## src/rtl/seq_hand_sched.sv

```systemverilog
// Round-robin scheduler that streams one requester's hand into a shared
// monotonic-triple detector and reports the number of flagged triples.
module seq_hand_sched #(
    parameter int NREQ = 4,
    parameter int LENW = 4,
    parameter int DW   = 4
) (
    input  logic                 clk,
    input  logic                 rst_n,
    input  logic [NREQ-1:0]      req,
    input  logic [NREQ*LENW-1:0] hand_len,
    input  logic [NREQ*DW-1:0]   card_data,
    output logic [NREQ-1:0]      card_pop,
    output logic                 seq_in_valid,
    output logic [DW-1:0]        seq_in_data,
    input  logic                 seq_out_valid,
    input  logic                 seq_out_data,
    output logic                 busy,
    output logic                 done,
    output logic [2:0]           done_id,
    output logic [LENW-1:0]      result,
    output logic                 err
);

    typedef enum logic [1:0] {S_IDLE, S_STREAM, S_DRAIN, S_REPORT} state_t;

    state_t          r_state;
    logic [2:0]      r_rr_ptr;
    logic [2:0]      r_gnt;
    logic [2:0]      r_done_id;
    logic [LENW-1:0] r_len;
    logic [LENW-1:0] r_k;
    logic [LENW-1:0] r_acc;
    logic [LENW-1:0] r_vcnt;
    logic [LENW-1:0] r_result;
    logic [NREQ-1:0] r_card_pop;
    logic            r_seq_in_valid;
    logic            r_done;
    logic            r_err;

    logic [7:0]      w_req8;
    logic [7:0]      w_pick_oh8;
    logic [3:0]      w_sum;
    logic [2:0]      w_pick;
    logic            w_found;
    logic [LENW-1:0] w_len;
    logic [LENW-1:0] w_exp_vcnt;
    logic [2:0]      w_next_rr;

    assign w_req8 = 8'(req);

    // First requester at or after rr_ptr, wrapping modulo NREQ.
    always_comb begin
        w_found    = 1'b0;
        w_pick     = '0;
        w_pick_oh8 = '0;
        w_sum      = '0;
        for (int unsigned n = 0; n < NREQ; n++) begin
            w_sum = {1'b0, r_rr_ptr} + 4'(n);
            if (w_sum >= 4'(NREQ))
                w_sum = w_sum - 4'(NREQ);
            if (!w_found && w_req8[w_sum[2:0]]) begin
                w_found    = 1'b1;
                w_pick     = w_sum[2:0];
                w_pick_oh8 = 8'd1 << w_sum[2:0];
            end
        end
    end

    assign w_len      = hand_len[w_pick*LENW +: LENW];
    assign w_exp_vcnt = (r_len >= LENW'(3)) ? r_len - LENW'(2) : '0;
    assign w_next_rr  = (r_gnt == 3'(NREQ-1)) ? '0 : r_gnt + 3'd1;

    always_ff @(posedge clk or negedge rst_n) begin
        if (!rst_n) begin
            r_state        <= S_IDLE;
            r_rr_ptr       <= '0;
            r_gnt          <= '0;
            r_done_id      <= '0;
            r_len          <= '0;
            r_k            <= '0;
            r_acc          <= '0;
            r_vcnt         <= '0;
            r_result       <= '0;
            r_card_pop     <= '0;
            r_seq_in_valid <= 1'b0;
            r_done         <= 1'b0;
            r_err          <= 1'b0;
        end else begin
            r_done <= 1'b0;
            // DRAIN still counts: the detector's last output lags the burst by one cycle.
            if ((r_state == S_STREAM || r_state == S_DRAIN) && seq_out_valid) begin
                r_vcnt <= r_vcnt + LENW'(1);
                if (seq_out_data)
                    r_acc <= r_acc + LENW'(1);
            end
            unique case (r_state)
                S_IDLE: begin
                    if (w_found) begin
                        r_gnt  <= w_pick;
                        r_len  <= w_len;
                        r_k    <= '0;
                        r_acc  <= '0;
                        r_vcnt <= '0;
                        if (w_len != '0) begin
                            r_state        <= S_STREAM;
                            r_card_pop     <= w_pick_oh8[NREQ-1:0];
                            r_seq_in_valid <= 1'b1;
                        end else begin
                            r_state <= S_REPORT;
                        end
                    end
                end
                S_STREAM: begin
                    r_k <= r_k + LENW'(1);
                    if (r_k == r_len - LENW'(1)) begin
                        r_state        <= S_DRAIN;
                        r_card_pop     <= '0;
                        r_seq_in_valid <= 1'b0;
                    end
                end
                S_DRAIN: begin
                    r_state <= S_REPORT;
                end
                S_REPORT: begin
                    r_done    <= 1'b1;
                    r_done_id <= r_gnt;
                    r_result  <= r_acc;
                    r_rr_ptr  <= w_next_rr;
                    if (r_vcnt != w_exp_vcnt)
                        r_err <= 1'b1;
                    r_state <= S_IDLE;
                end
                default: r_state <= S_IDLE;
            endcase
        end
    end

    assign card_pop     = r_card_pop;
    assign seq_in_valid = r_seq_in_valid;
    assign seq_in_data  = (r_state == S_STREAM) ? card_data[r_gnt*DW +: DW] : '0;
    assign busy         = (r_state != S_IDLE);
    assign done         = r_done;
    assign done_id      = r_done_id;
    assign result       = r_result;
    assign err          = r_err;

endmodule
```

## config.mk

```make
export PLATFORM = ihp-sg13g2
export DESIGN_NAME = seq_hand_sched
export DESIGN_NICKNAME = d
export VERILOG_FILES = /design/src/rtl/seq_hand_sched.sv
export SDC_FILE = /design/constraint.sdc
export NUM_CORES = 1
export LEC_CHECK = 0
export BUFFER_PORTS_ARGS = -buffer_cell sg13g2_buf_4
export CAP_MARGIN = 20
export CORE_AREA = 18 18 106 109
export CTS_BUF_LIST = sg13g2_buf_4
export CTS_CLUSTER_DIAMETER = 80
export DETAILED_ROUTE_END_ITERATION = 7
export DIE_AREA = 0 0 124 127
export PLACE_DENSITY = 0.93
export SLEW_MARGIN = 20
export SYNTH_ARGS = -nofsm -noshare
export SYNTH_HDL_FRONTEND = slang
export SYNTH_SLANG_ARGS = --single-unit
```

## constraint.sdc

```tcl
create_clock -name clk -period 3.9 [get_ports clk]
set_input_delay 0.39 -clock clk [delete_from_list [all_inputs] [get_ports clk]]
set_output_delay 0.39 -clock clk [all_outputs]
set_load 0.02 [all_outputs]
```

Word-level counts from Yosys, hierarchy flattened
Cells that the tools add are included.
{"block": "classes", "n_addsub": 13, "order_cmp": 9, "eq_ne": 9, "shift": 6, "muxes": 49, "n_reduce_logical": 17}
{"op": "$mux 4", "n": 17}
{"op": "$shiftx 16x6->4", "n": 2}
{"op": "$mux 3", "n": 9}
{"op": "$lt 3x4->1 const B", "n": 4}
{"op": "$pmux 4 s2", "n": 2}
{"op": "$shl 1x3->4 const A", "n": 4}
{"op": "$add 4x1->4 const B", "n": 3}
{"op": "$bmux 1 s3", "n": 4}
{"op": "$ge 4x3->1 const B", "n": 3}
{"op": "$mux 1", "n": 12}
{"op": "$sub 3x3->3 const B", "n": 4}
{"op": "$add 3x2->4 const B", "n": 2}
{"op": "$pmux 2 s4", "n": 1}
{"op": "$reduce_and 2->1", "n": 4}
{"op": "$mux 2", "n": 3}
{"op": "$ne 2x2->1 const B", "n": 3}
{"op": "$add 3x1->4 const B", "n": 1}
{"op": "$eq 2x2->1 const B", "n": 2}
{"op": "$eq 4x4->1", "n": 1}
{"op": "$ge 4x2->1 const B", "n": 1}
{"op": "$logic_and 1x1->1", "n": 4}
{"op": "$ne 4x4->1", "n": 1}
{"op": "$reduce_and 4->1", "n": 1}
{"op": "$reduce_bool 2->1", "n": 2}
{"op": "11 further kinds", "n": 13}
{"block": "word_totals", "register_bits": 38, "inputBits": 40, "output_inout_bits": 19, "elab_cells": 116}

Logic depth before layout (Yosys ltp)
Gate-level depths: netlist (run 1).
{"block": "depth", "depth_word": 19, "depth_mapped": 12, "ltp_nobuf": 9}

Least setup slack after synthesis (run 1)
OpenSTA, ideal clock, no wires.
{"block": "synth_timing", "kind": "input to register", "startpoint": "in req[1]", "endpoint": "reg r_card_pop[3] (netlist: card_pop[3])", "arrival_time_ps": 1796, "required_time_ps": 3781, "setup_slack_ps": 1985, "stages": 10, "cell_sequence": "mux2_1 > nor3_1 > nor3_1 > or2_1 > o21ai_1 > buf_1 > mux4_1 > nor4_2 > a21oi_2 > mux2_1"}
{"block": "synth_via", "elab_chain_len": 16}
{"item": "from (decl)", "line_no": "10", "source": "input logic [NREQ-1:0] req,"}
{"item": "$bmux 1 s3", "line_no": "62", "source": "if (!w_found && w_req8[w_sum[2:0]]) begin"}
{"item": "$mux 1 (not written as such)", "line_no": "62"}
{"item": "$mux 1", "line_no": "62"}
{"item": "$logic_not 1->1", "line_no": "62"}
{"item": "$logic_and 1x1->1", "line_no": "62"}
{"item": "$mux 1", "line_no": "62"}
{"item": "$logic_not 1->1", "line_no": "62"}
{"item": "$logic_and 1x1->1", "line_no": "62"}
{"item": "$mux 1", "line_no": "62"}
{"item": "$logic_not 1->1", "line_no": "62"}
{"item": "$logic_and 1x1->1", "line_no": "62"}
{"item": "$mux 3", "line_no": "62"}
{"item": "$shiftx 16x6->4", "line_no": "70", "source": "assign w_len = hand_len[w_pick*LENW +: LENW];"}
{"item": "$reduce_bool 4->1", "line_no": "105", "source": "if (w_len != '0) begin"}
{"item": "$ne 2x2->1 (no line)"}
{"item": "$reduce_and 4->1 (no line)"}
{"item": "to (signal assigned)", "line_no": "107", "source": "r_card_pop <= w_pick_oh8[NREQ-1:0];"}
{"item": "to (decl)", "line_no": "36", "source": "logic [NREQ-1:0] r_card_pop;"}
Several ways; a longest one is shown, not always the timed one. The select of a mux whose other input is x is not followed.
A chain may end at the register's enable or synchronous reset.

Worst setup path after layout (run 1)
{"block": "layout_timing", "startpoint": "reg r_rr_ptr[1]", "endpoint": "reg r_card_pop[3] (netlist: card_pop[3])"}
{"block": "layout_via", "elab_chain_len": 18}
{"item": "from (decl)", "line_no": "28", "source": "logic [2:0] r_rr_ptr;"}
{"item": "from (signal assigned)", "line_no": "129", "source": "r_rr_ptr <= w_next_rr;"}
{"item": "branches (longest 18 deep; another with $add 3x1->4)"}
Several ways; the timed one is not identified. The select of a mux whose other input is x is not followed.

==> results of run 1 <==
-- layout by cell type, fill, tap and decap left out, types with 3 or more instances in the layout --
master | Yosys | layout
a21o_1 | 5 | 5
a21oi_1 | 13 | 13
a221oi_1 | 3 | 3
a22oi_1 | 5 | 5
and2_1 | 8 | 8
buf_1 | 8 | 14
buf_4 | 0 | 66
dfrbpq_1 | 36 | 36
inv_1 | 16 | 20
mux2_1 | 16 | 16
mux4_1 | 8 | 8
nand2_1 | 15 | 15
nand2b_1 | 6 | 6
nand3_1 | 8 | 8
nand3b_1 | 5 | 5
nor2_1 | 24 | 24
nor2b_1 | 6 | 6
nor3_1 | 8 | 8
nor4_1 | 3 | 3
o21ai_1 | 22 | 22
or2_1 | 4 | 4
xnor2_1 | 8 | 8
xor2_1 | 6 | 6
-- state kept, by name (all words and copies together) (netlist names) --
signal,cells
result,4
err,1
r_state,2
r_k,4
seq_in_valid,1
done,1
r_len,4
card_pop,4
done_id,2
r_vcnt,4
r_acc,4
r_gnt,2
r_rr_ptr,3
-- worst max-delay path: cells and delay by family (launching register included) --
| family | cells | cell delay, ns |
|---|---|---|
| and+or+nand+nor | 4 | 0.56 |
| AOI/OAI and AO/OA | 3 | 0.66 |
| muxes | 2 | 0.52 |
| buffers and inverters | 2 | 0.37 |
| DFF | 1 | 0.20 |
-- power breakdown --
| group | internal, uW | switching (uW) |
|---|---|---|
| registers | 686 | 98.6 |
| logic | 389 | 376 |
| clock network | 87.6 | 88.6 |
-- area by class of cell --
class	count	area, um2
tie	1	7.26
clock inverter	4	21.8
timing repair buffer	71	929
multi-input combinational	181	2140
clock buffer	9	131
inverter	17	98.0
sequential	36	1760
fill	336	2500
-- worst max-delay path by stage --
stage	start	endpoint	slack (ns)	cells after the start
floorplan	req[1]	card_pop[3]$_DFFE_PN0P_	1.99	10
global placement	req[1]	card_pop[3]$_DFFE_PN0P_	1.62	10
detailed placement	r_rr_ptr[1]$_DFFE_PN0P_	card_pop[3]$_DFFE_PN0P_	1.52	11
CTS	r_rr_ptr[1]$_DFFE_PN0P_	card_pop[3]$_DFFE_PN0P_	1.49	11
global route	r_rr_ptr[1]$_DFFE_PN0P_	card_pop[3]$_DFFE_PN0P_	1.34	11
finish	r_rr_ptr[1]$_DFFE_PN0P_	card_pop[3]$_DFFE_PN0P_	1.46	11
-- stage by stage --
| step | std cells | hold slack, ns | area (um2) |
|---|---|---|---|
| after detailed placement | 306 | 0.294 | 4940 |
| after floorplan | 246 | 0.294 | 4130 |
| after global routing | 319 | 0.329 | 5090 |
| final | 319 | 0.298 | 5090 |
| after global placement | 306 | 0.278 | 4940 |
| after CTS | 319 | 0.308 | 5090 |
-- cells by family after synthesis --
group                     after synthesis
DFF                                    36
buffers and inverters                  28
muxes                                  25
AOI/OAI and AO/OA                      49
and+or+nand+nor                        93
other                                   1
xor gates and xnor gates               14
-- routing by layer --
layer	GRT usage, %	share of wire, %	vias to the layer above
Metal1	-	-	1039
Metal2	20.5	49	936
Metal3	12.5	47	81
Metal4	0.183	4.5	0
Metal5	0	0	-
==> impl_results.md, run 1 <==
* TritonCTS buffer count at 9
* YS warnings at 1
* Simple logic cell fraction of the synthesized area at between 20% and 30%
* Period utilisation layout at 62.5%
* Reg2Reg Setup Slack at between 1 and 1.5 ns
* WHS Path Cells at 1
* Multiplexer area fraction after synthesis at 14.9%
* Ports at between 50 and 60
* Maximum capacitance violations at 0
* First-pass GRT wire length at about 14000 um
* Final nets at ~360
* CTS Buffer Depth at 2
* Full die area at roughly 16000 um2
* Critical Path AT at about 2.5 ns
* Post-synth cell types at 34
* Worst-path clk slew at roughly 0.05 ns
* Share of layout cells above drive strength 1 at 22.6%
* DR WL Metal4 at between 300 and 400 um
* Initial Util at ~54%
* Core area at around 7600 um2
* H-tree levels at 3
* Iter 0 DRT Violations at around 190
* Xor and xnor area share after synthesis at about 4.9%
* Metal3 WL at around 4100 um
* Post-CTS Setup Bufs at 0
* R2R Path Start: r_rr_ptr[1]$_DFFE_PN0P_
* Final Hold Fails at 0
* Via/cell ratio at 6.45
* F_max at 410 MHz
* Slew Limit Fails at 0
* DR pass1 iterations at 4
* Dpl ws at 1.52 ns
* Syn nets at between 200 and 300
* WL final at between 8000 and 9000 um
* Overflow after GRT at 0
* Post-DP HPWL at roughly 7000 um
* Min cycle time layout at between 2 and 2.5 ns
* Vias in the first global route at 2012
* CP Capture Type: register
* Synth area leaders: dfrbpq_1 43%, mux4_1 7.4%, mux2_1 7.0%
* Post-route setup TNS at 0 ns
* Hold buffers post-CTS at 0
* Yosys top cell by area: dfrbpq_1
* Clock tree sinks at 36
* Worst vdd ir at 2130 uV
* FF-to-FF End: card_pop[3]$_DFFE_PN0P_
* Worst-path cell chain: buf_1 > buf_1 > nand2_1 > a21oi_1 > nor3_1 > or2_1 > o21ai_1 > mux4_1 > nor4_2 > a21oi_2 > mux2_1
* Placer Congestion at between 0.6 and 0.7
* Startpoint Class: register
* Antenna-violating nets left at 0
* CP Max Fanout at 8
* Top cells by count, synth: 36 x dfrbpq_1, 24 x nor2_1, 22 x o21ai_1, 16 x inv_1, 16 x mux2_1
* Total Routing Usage GR at 8.01%
* Post-Syn Instances at approximately 250
* CTS root buf: buf_4
* PwrDens at roughly 340 nW/um2
* Ant diodes at 0
* Clock latency on the worst-skew pair at between 0.2 and 0.25 ns
* Synth Area per Inst at between 15 and 20 um2
* Worst path most repeated cell: buf_1
* Max-fanout violation count at 0
* Layout area overhead at 23.4%
* RSZ-0062 raised after global routing: no
* HP Start: err$_DFFE_PN0P_
* Max incr delay on CP at around 0.42 ns
* Fin util at 67.1%
* Largest family of logic cells by synthesized area: simple AND/OR/NAND/NOR gates
* Final Power at between 1500 and 2000 uW
* Hold Path Sink: err$_DFFE_PN0P_
* Worst-Margin Slew at 0.519 ns
* CTS tree: done
* Required @ worst endpoint at about 4.0 ns
* Dominant synthesized flop cell: dfrbpq_1
* Worst Reg-to-Reg Cells at 11
* I/O Buffers at 57
* Final Setup Violations at 0
* Post-route setup slack at between 1 and 1.5 ns
* Tap cell count at 0
* Via count at 2056
* WS Path Type: register to register
* Flops & latches, synth at 36
* Post-CTS Resized at 0
* DRT Metal2 WL at 4310 um
* Most common cell in the synthesized netlist: dfrbpq_1
* Die W at ~120 um
* Post-synthesis compound-gate area fraction at between 10% and 20%
* Outcome: complete, no violations
* Initial antenna violation count at 0
* FP Rows at 23
* WL/cell at 27.7 um
* Slew HR at between 70% and 80%
* Mapped Area at 4130 um2
* Seq/Total Area, Yosys at a little over two fifths
* Static leakage at a little under 0.2 uW
* DR DRC count at 0
* Final clock skew at roughly 0.0077 ns
* Synth top area share at 42.7%
* Die Y at ~130 um
* Largest net degree at the start of global routing at 9
* HP Class: register to register
* Slowest library cell on the worst path: o21ai_1
Power figures use the tool's default switching activity.
==> run 2, diff against run 1 <==
==> constraint.sdc (replaced) <==
create_clock -name clk -period 2.25 [get_ports clk]
set_input_delay 0.225 -clock clk [delete_from_list [all_inputs] [get_ports clk]]
set_output_delay 0.225 -clock clk [all_outputs]
set_load 0.02 [all_outputs]
==> run 2 against run 1 <==
Combinational power is 75% higher. Total power rose by 74%. Largest power group unchanged. Global-route usage decreased by 0.12 points. Largest cell class unchanged. Non-clock buffer count is 5 higher.
==> impl_results.md, run 2 (synthesized netlist as in run 1, its figures left out) <==
* Outcome: complete, no violations
* I/O Buffers at 57
* Static leakage at 0.195 uW
* Via count at 2045
* Share of layout cells above drive strength 1 at between 20% and 30%
* F_max at between 400 and 500 MHz
* Clock latency on the worst-skew pair at approximately 0.22 ns
* Max-fanout violation count at 0
* Worst-path clk slew at roughly 0.050 ns
* Post-route setup slack at between 0.1 and 0.15 ns
* Ports at roughly 60
* Period utilisation layout at between 90% and 100%
* Final instance area at 5140 um2
* WL/cell at about 28 um
* Crit path buffers/inverters at 2
* CP Capture Type: register
* Overflow after GRT at 0
* DR DRC count at 0
* DR pass1 iterations at 4
* PwrDens at around 600 nW/um2
* CTS root buf: buf_4
* Final nets at 362
* Startpoint Class: register
* Initial Util at around 54%
* Placer Congestion at between 0.5 and 0.6
* RSZ-0062 raised after global routing: no
* Min cycle time layout at approximately 2.1 ns
* Final Hold Fails at 0
* Max incr delay on CP at roughly 0.3 ns
* Reg area at between 1500 and 2000 um2
* Worst-path cell chain: buf_1 > mux2_1 > nor3_1 > nor3_1 > or2_1 > o21ai_1 > buf_2 > mux4_1 > nor4_2 > a21oi_2 > mux2_1
* HP Class: primary input to async pin
* CTS tree: done
* FP Rows at 23
* Dpl ws at between 0.1 and 0.15 ns
* Slew Limit Fails at 0
* DP Area at about 5000 um2
* Final Setup Violations at 0
* Iter 0 DRT Violations at 104
* WS Path Type: register to register
* Multi-input combinational cell area at approximately 2100 um2
* Core area at roughly 7600 um2
* Post-DP HPWL at ~7300 um
* Top delay family on crit path: multiplexers
* Commonest non-fill, non-tap cells in the layout: 66 x buf_4, 35 x dfrbpq_1, 24 x nor2_1, 22 x o21ai_1, 20 x inv_1
* Die Y at between 100 and 150 um
* Critical Path AT at around 2.2 ns
* Vias in the first global route at 2025
* Layout area overhead at 24.4%
* Commonest non-fill, non-tap cell in the layout: buf_4
* H-tree levels at 3
* Slowest library cell on the worst path: mux4_1
* CP Max Fanout at 8
* Hold slack at approximately 0.18 ns
* Via/cell ratio at about 6.3
* Clock tree sinks at 36
* R2R Path Start: r_rr_ptr[1]$_DFFE_PN0P_
* TritonCTS buffer count at 9
* Total Routing Usage GR at roughly 7.9%
* Number of fillers in the final layout at between 300 and 400
* Antenna-violating nets left at 0
* Required @ worst endpoint at 2.35 ns
* Die W at 124 um
* Critical Path Start: r_rr_ptr[1]$_DFFE_PN0P_
* Tap cell count at 0
* Ant diodes at 0
* CTS Buffer Depth at 2
* Full die area at 15700 um2
* Worst-Margin Slew at between 0.3 and 0.4 ns
* Worst vdd ir at approximately 5600 uV
* Slew HR at a little under nine tenths
* Post-route setup TNS at 0 ns
* Final clock skew at slightly above 0.008 ns
* Maximum capacitance violations at 0
* Largest net degree at the start of global routing at 9
* Initial antenna violation count at 0
* First-pass GRT wire length at between 10000 and 15000 um
* WL final at roughly 8900 um
==> run 2: timing repair <==
item | CTS | global route
hold buffers | 0 | 0
setup buffers | 0 | 1
resized for setup | 0 | 2
endpoints found under the setup margin | 0 | 5
==> run 2: metrics by stage <==
step	std cells	util (%)	total power, uW
after floorplan	246	-	2300
after global placement	310	65.5	2630
after detailed placement	310	65.5	2690
after CTS	323	67.5	2990
after global routing	324	67.6	3160
final	324	67.6	3000
==> run 2: cell type report <==
class                   count  area share, %
tie cells                   1          0.141
repair buffers             76           18.9
clock inverters             4          0.424
multi-input cells         181           41.8
flip-flops and latches     36           34.4
inverters                  17           1.91
clock buffers               9           2.54
==> run 2: per-layer routing <==
| metal | wire, um | part of all wire, % | vias up | global-route usage, % |
|---|---|---|---|---|
| Metal1 | - | - | 1047 | - |
| Metal2 | 4470 | 50 | 913 | 20.4 |
| Metal3 | 4060 | 46 | 85 | 12.3 |
| Metal4 | 376 | 4.2 | 0 | 0 |
| Metal5 | 0 | 0 | - | 0 |
==> run 2: final timing paths <==
check / endpoint / slack (ns) / cells after the start
max: card_pop[3]$_DFFE_PN0P_ / 0.14 / 11
min: r_acc[2]$_DFF_PN0_ / 0.18 / 1
max reg2reg: card_pop[3]$_DFFE_PN0P_ / 0.14 / 11
min reg2reg: err$_DFFE_PN0P_ / 0.28 / 1
max in group asynchronous: r_len[0]$_DFFE_PN0P_ / 1.52 / 3
min in group clk: r_acc[0]$_DFF_PN0_ / 0.25 / 4
==> run 2: worst reg2reg max path, stage delays in order, from the launching register on <==
cell	delay, ns
dfrbpq_2	0.23
buf_1	0.11
mux2_1	0.19
nor3_1	0.10
nor3_1	0.10
or2_1	0.14
o21ai_1	0.10
buf_2	0.17
mux4_1	0.30
nor4_2	0.24
a21oi_2	0.14
mux2_1	0.15
==> run 2: where the power goes <==
group,switching [uW],internal [uW]
Sequential,177,1190
Combinational,650,688
Clock,145,152
==> run 3, diff against run 2 <==
--- a/config.mk
+++ b/config.mk
@@ -7,12 +7,12 @@
 export LEC_CHECK = 0
 export BUFFER_PORTS_ARGS = -buffer_cell sg13g2_buf_4
 export CAP_MARGIN = 20
-export CORE_AREA = 18 18 106 109
+export CORE_AREA = 18 18 144 85
 export CTS_BUF_LIST = sg13g2_buf_4
 export CTS_CLUSTER_DIAMETER = 80
 export DETAILED_ROUTE_END_ITERATION = 7
-export DIE_AREA = 0 0 124 127
-export PLACE_DENSITY = 0.93
+export DIE_AREA = 0 0 162 103
+export PLACE_DENSITY = 0.9
 export SLEW_MARGIN = 20
 export SYNTH_ARGS = -nofsm -noshare
 export SYNTH_HDL_FRONTEND = slang
==> run 3 against run 2 <==
First-iteration DRC count shrank 26%. Via count shrank 0.64%. Count of clock-buffer cells in the layout is the same.
==> impl_results.md, run 3 (synthesized netlist as in run 1, its figures left out) <==
* Final Hold Fails at 0
* Iter 0 DRT Violations at 77
* Worst-path cell chain: buf_1 > nor2b_1 > o21ai_1 > nor2b_1 > a21o_1 > o21ai_1 > buf_4 > mux4_1 > nor4_2 > buf_2 > buf_1 > nor2_1 > nor4_1
* Worst vdd ir at 5060 uV
* Tap cell count at 0
* Antenna-violating nets left at 0
* Top delay family on crit path: simple AND/OR/NAND/NOR gates
* CTS tree: done
* Hold buffers post-CTS at 0
* Die Y at approximately 100 um
* H-tree levels at 3
* CP Capture Type: register
* Max-fanout violation count at 0
* Via/cell ratio at 6.21
* Reg2Reg Setup Slack at a little under 0.09 ns
* DR pass1 iterations at 4
* Ant diodes at 0
* Outcome: complete, no violations
* F_max at ~460 MHz
* Initial antenna violation count at 0
* Fin util at 63.9%
* Slowest library cell on the worst path: mux4_1
* DR DRC count at 0
* Initial Util at 51.1%
* Required @ worst endpoint at between 2 and 2.5 ns
* Ports at between 50 and 60
* Static leakage at 0.221 uW
* Total Routing Usage GR at under 10%
* WL/cell at between 20 and 30 um
* Critical Path AT at around 2.2 ns
* WS Path Type: register to register
* Period utilisation layout at a little over nine tenths
* DR WL Metal4 at about 180 um
* Clock latency on the worst-skew pair at between 0.2 and 0.25 ns
* Min cycle time layout at 2.16 ns
* CTS Buffer Depth at 2
* Share of layout cells above drive strength 1 at 22.9%
* Slew HR at a little over four fifths
* Final nets at 365
* WL final at 8840 um
* I/O Buffers at 57
* First-pass GRT wire length at between 10000 and 15000 um
* CTS root buf: buf_4
* Final clock skew at between 0.004 and 0.005 ns
* Commonest non-fill, non-tap cell in the layout: buf_4
* Max incr delay on CP at about 0.28 ns
* Worst-path clk slew at 0.04 ns
* Layout area overhead at 25.1%
* Maximum capacitance violations at 0
* Metal3 WL at 4530 um
* Vias in the first global route at 2152
* Commonest non-fill, non-tap cells in the layout: 67 x buf_4, 36 x dfrbpq_1, 24 x nor2_1, 22 x o21ai_1, 20 x inv_1
* Worst-Margin Slew at between 0.3 and 0.4 ns
* Post-route setup TNS at 0 ns
* HP Class: primary input to async pin
* Final Setup Violations at 0
* Number of fillers in the final layout at between 300 and 400
* CP Max Fanout at 8
* Via count at 2032
* DRT Metal2 WL at 4090 um
* Core area at between 8000 and 9000 um2
* Placer Congestion at around 0.61
* Crit path buffers/inverters at 4
* PwrDens at around 590 nW/um2
* Clock tree sinks at 36
* Full die area at about 17000 um2
* Largest net degree at the start of global routing at 9
* Post-DP HPWL at 7080 um
* Die W at approximately 160 um
* Slew Limit Fails at 0
* Overflow after GRT at 0
* TritonCTS buffer count at 9
* Startpoint Class: register
* FP Rows at 17
==> run 3: what timing repair did <==
item / in CTS / in global routing
gates resized for setup: 0 / 1
hold endpoints to repair: 0 / 0
setup buffers: 0 / 4
setup endpoints to repair: 0 / 6
==> run 3: routing by layer <==
metal / global-route usage (%) / up-vias / share of wire [%]
Metal1: - / 1050 / -
Metal2: 16.5 / 935 / 46
Metal3: 13.7 / 44 / 51
Metal4: 0.0824 / 3 / 2.0
Metal5: 0 / - / 0.51
==> run 3: where the power goes <==
part           switching, uW  total (uW)  internal, uW
registers                175        1360          1190
logic                    661        1360           700
clock network            148         300           152
total                    984        3020          2040
==> run 3: cell type report <==
class,instances,area (um2),share of cell area [%]
clock buffer,9,131,2.53
clock inverter,4,21.8,0.422
inverter,17,98.0,1.90
multi-input combinational,181,2140,41.5
sequential,36,1760,34.2
tie,1,7.26,0.141
timing repair buffer,79,998,19.3
==> run 3: path summary, 6_finish.rpt <==
path | startpoint | endpoint | depth (start not counted)
max | r_rr_ptr[1]$_DFFE_PN0P_ | r_state[1]$_DFFE_PN0P_ | 13
min | rst_n | r_len[3]$_DFFE_PN0P_ | 1
max reg2reg | r_rr_ptr[1]$_DFFE_PN0P_ | r_state[1]$_DFFE_PN0P_ | 13
min reg2reg | err$_DFFE_PN0P_ | err$_DFFE_PN0P_ | 1
max in group asynchronous | rst_n | card_pop[1]$_DFFE_PN0P_ | 3
min in group clk | seq_out_data | r_acc[0]$_DFF_PN0_ | 4
==> run 3: metrics by stage <==
stage	area [um2]	worst slack (ns)	total power, uW	hold slack [ns]	cells
after global routing	5160	-0.0582	3200	0.186	327
final	5160	0.0886	3020	0.213	327
after CTS	5130	0.0249	3000	0.196	323
after floorplan	4130	0.417	2300	0.294	246
after detailed placement	4970	0.0421	2690	0.278	310
after global placement	4970	0.196	2650	0.272	310
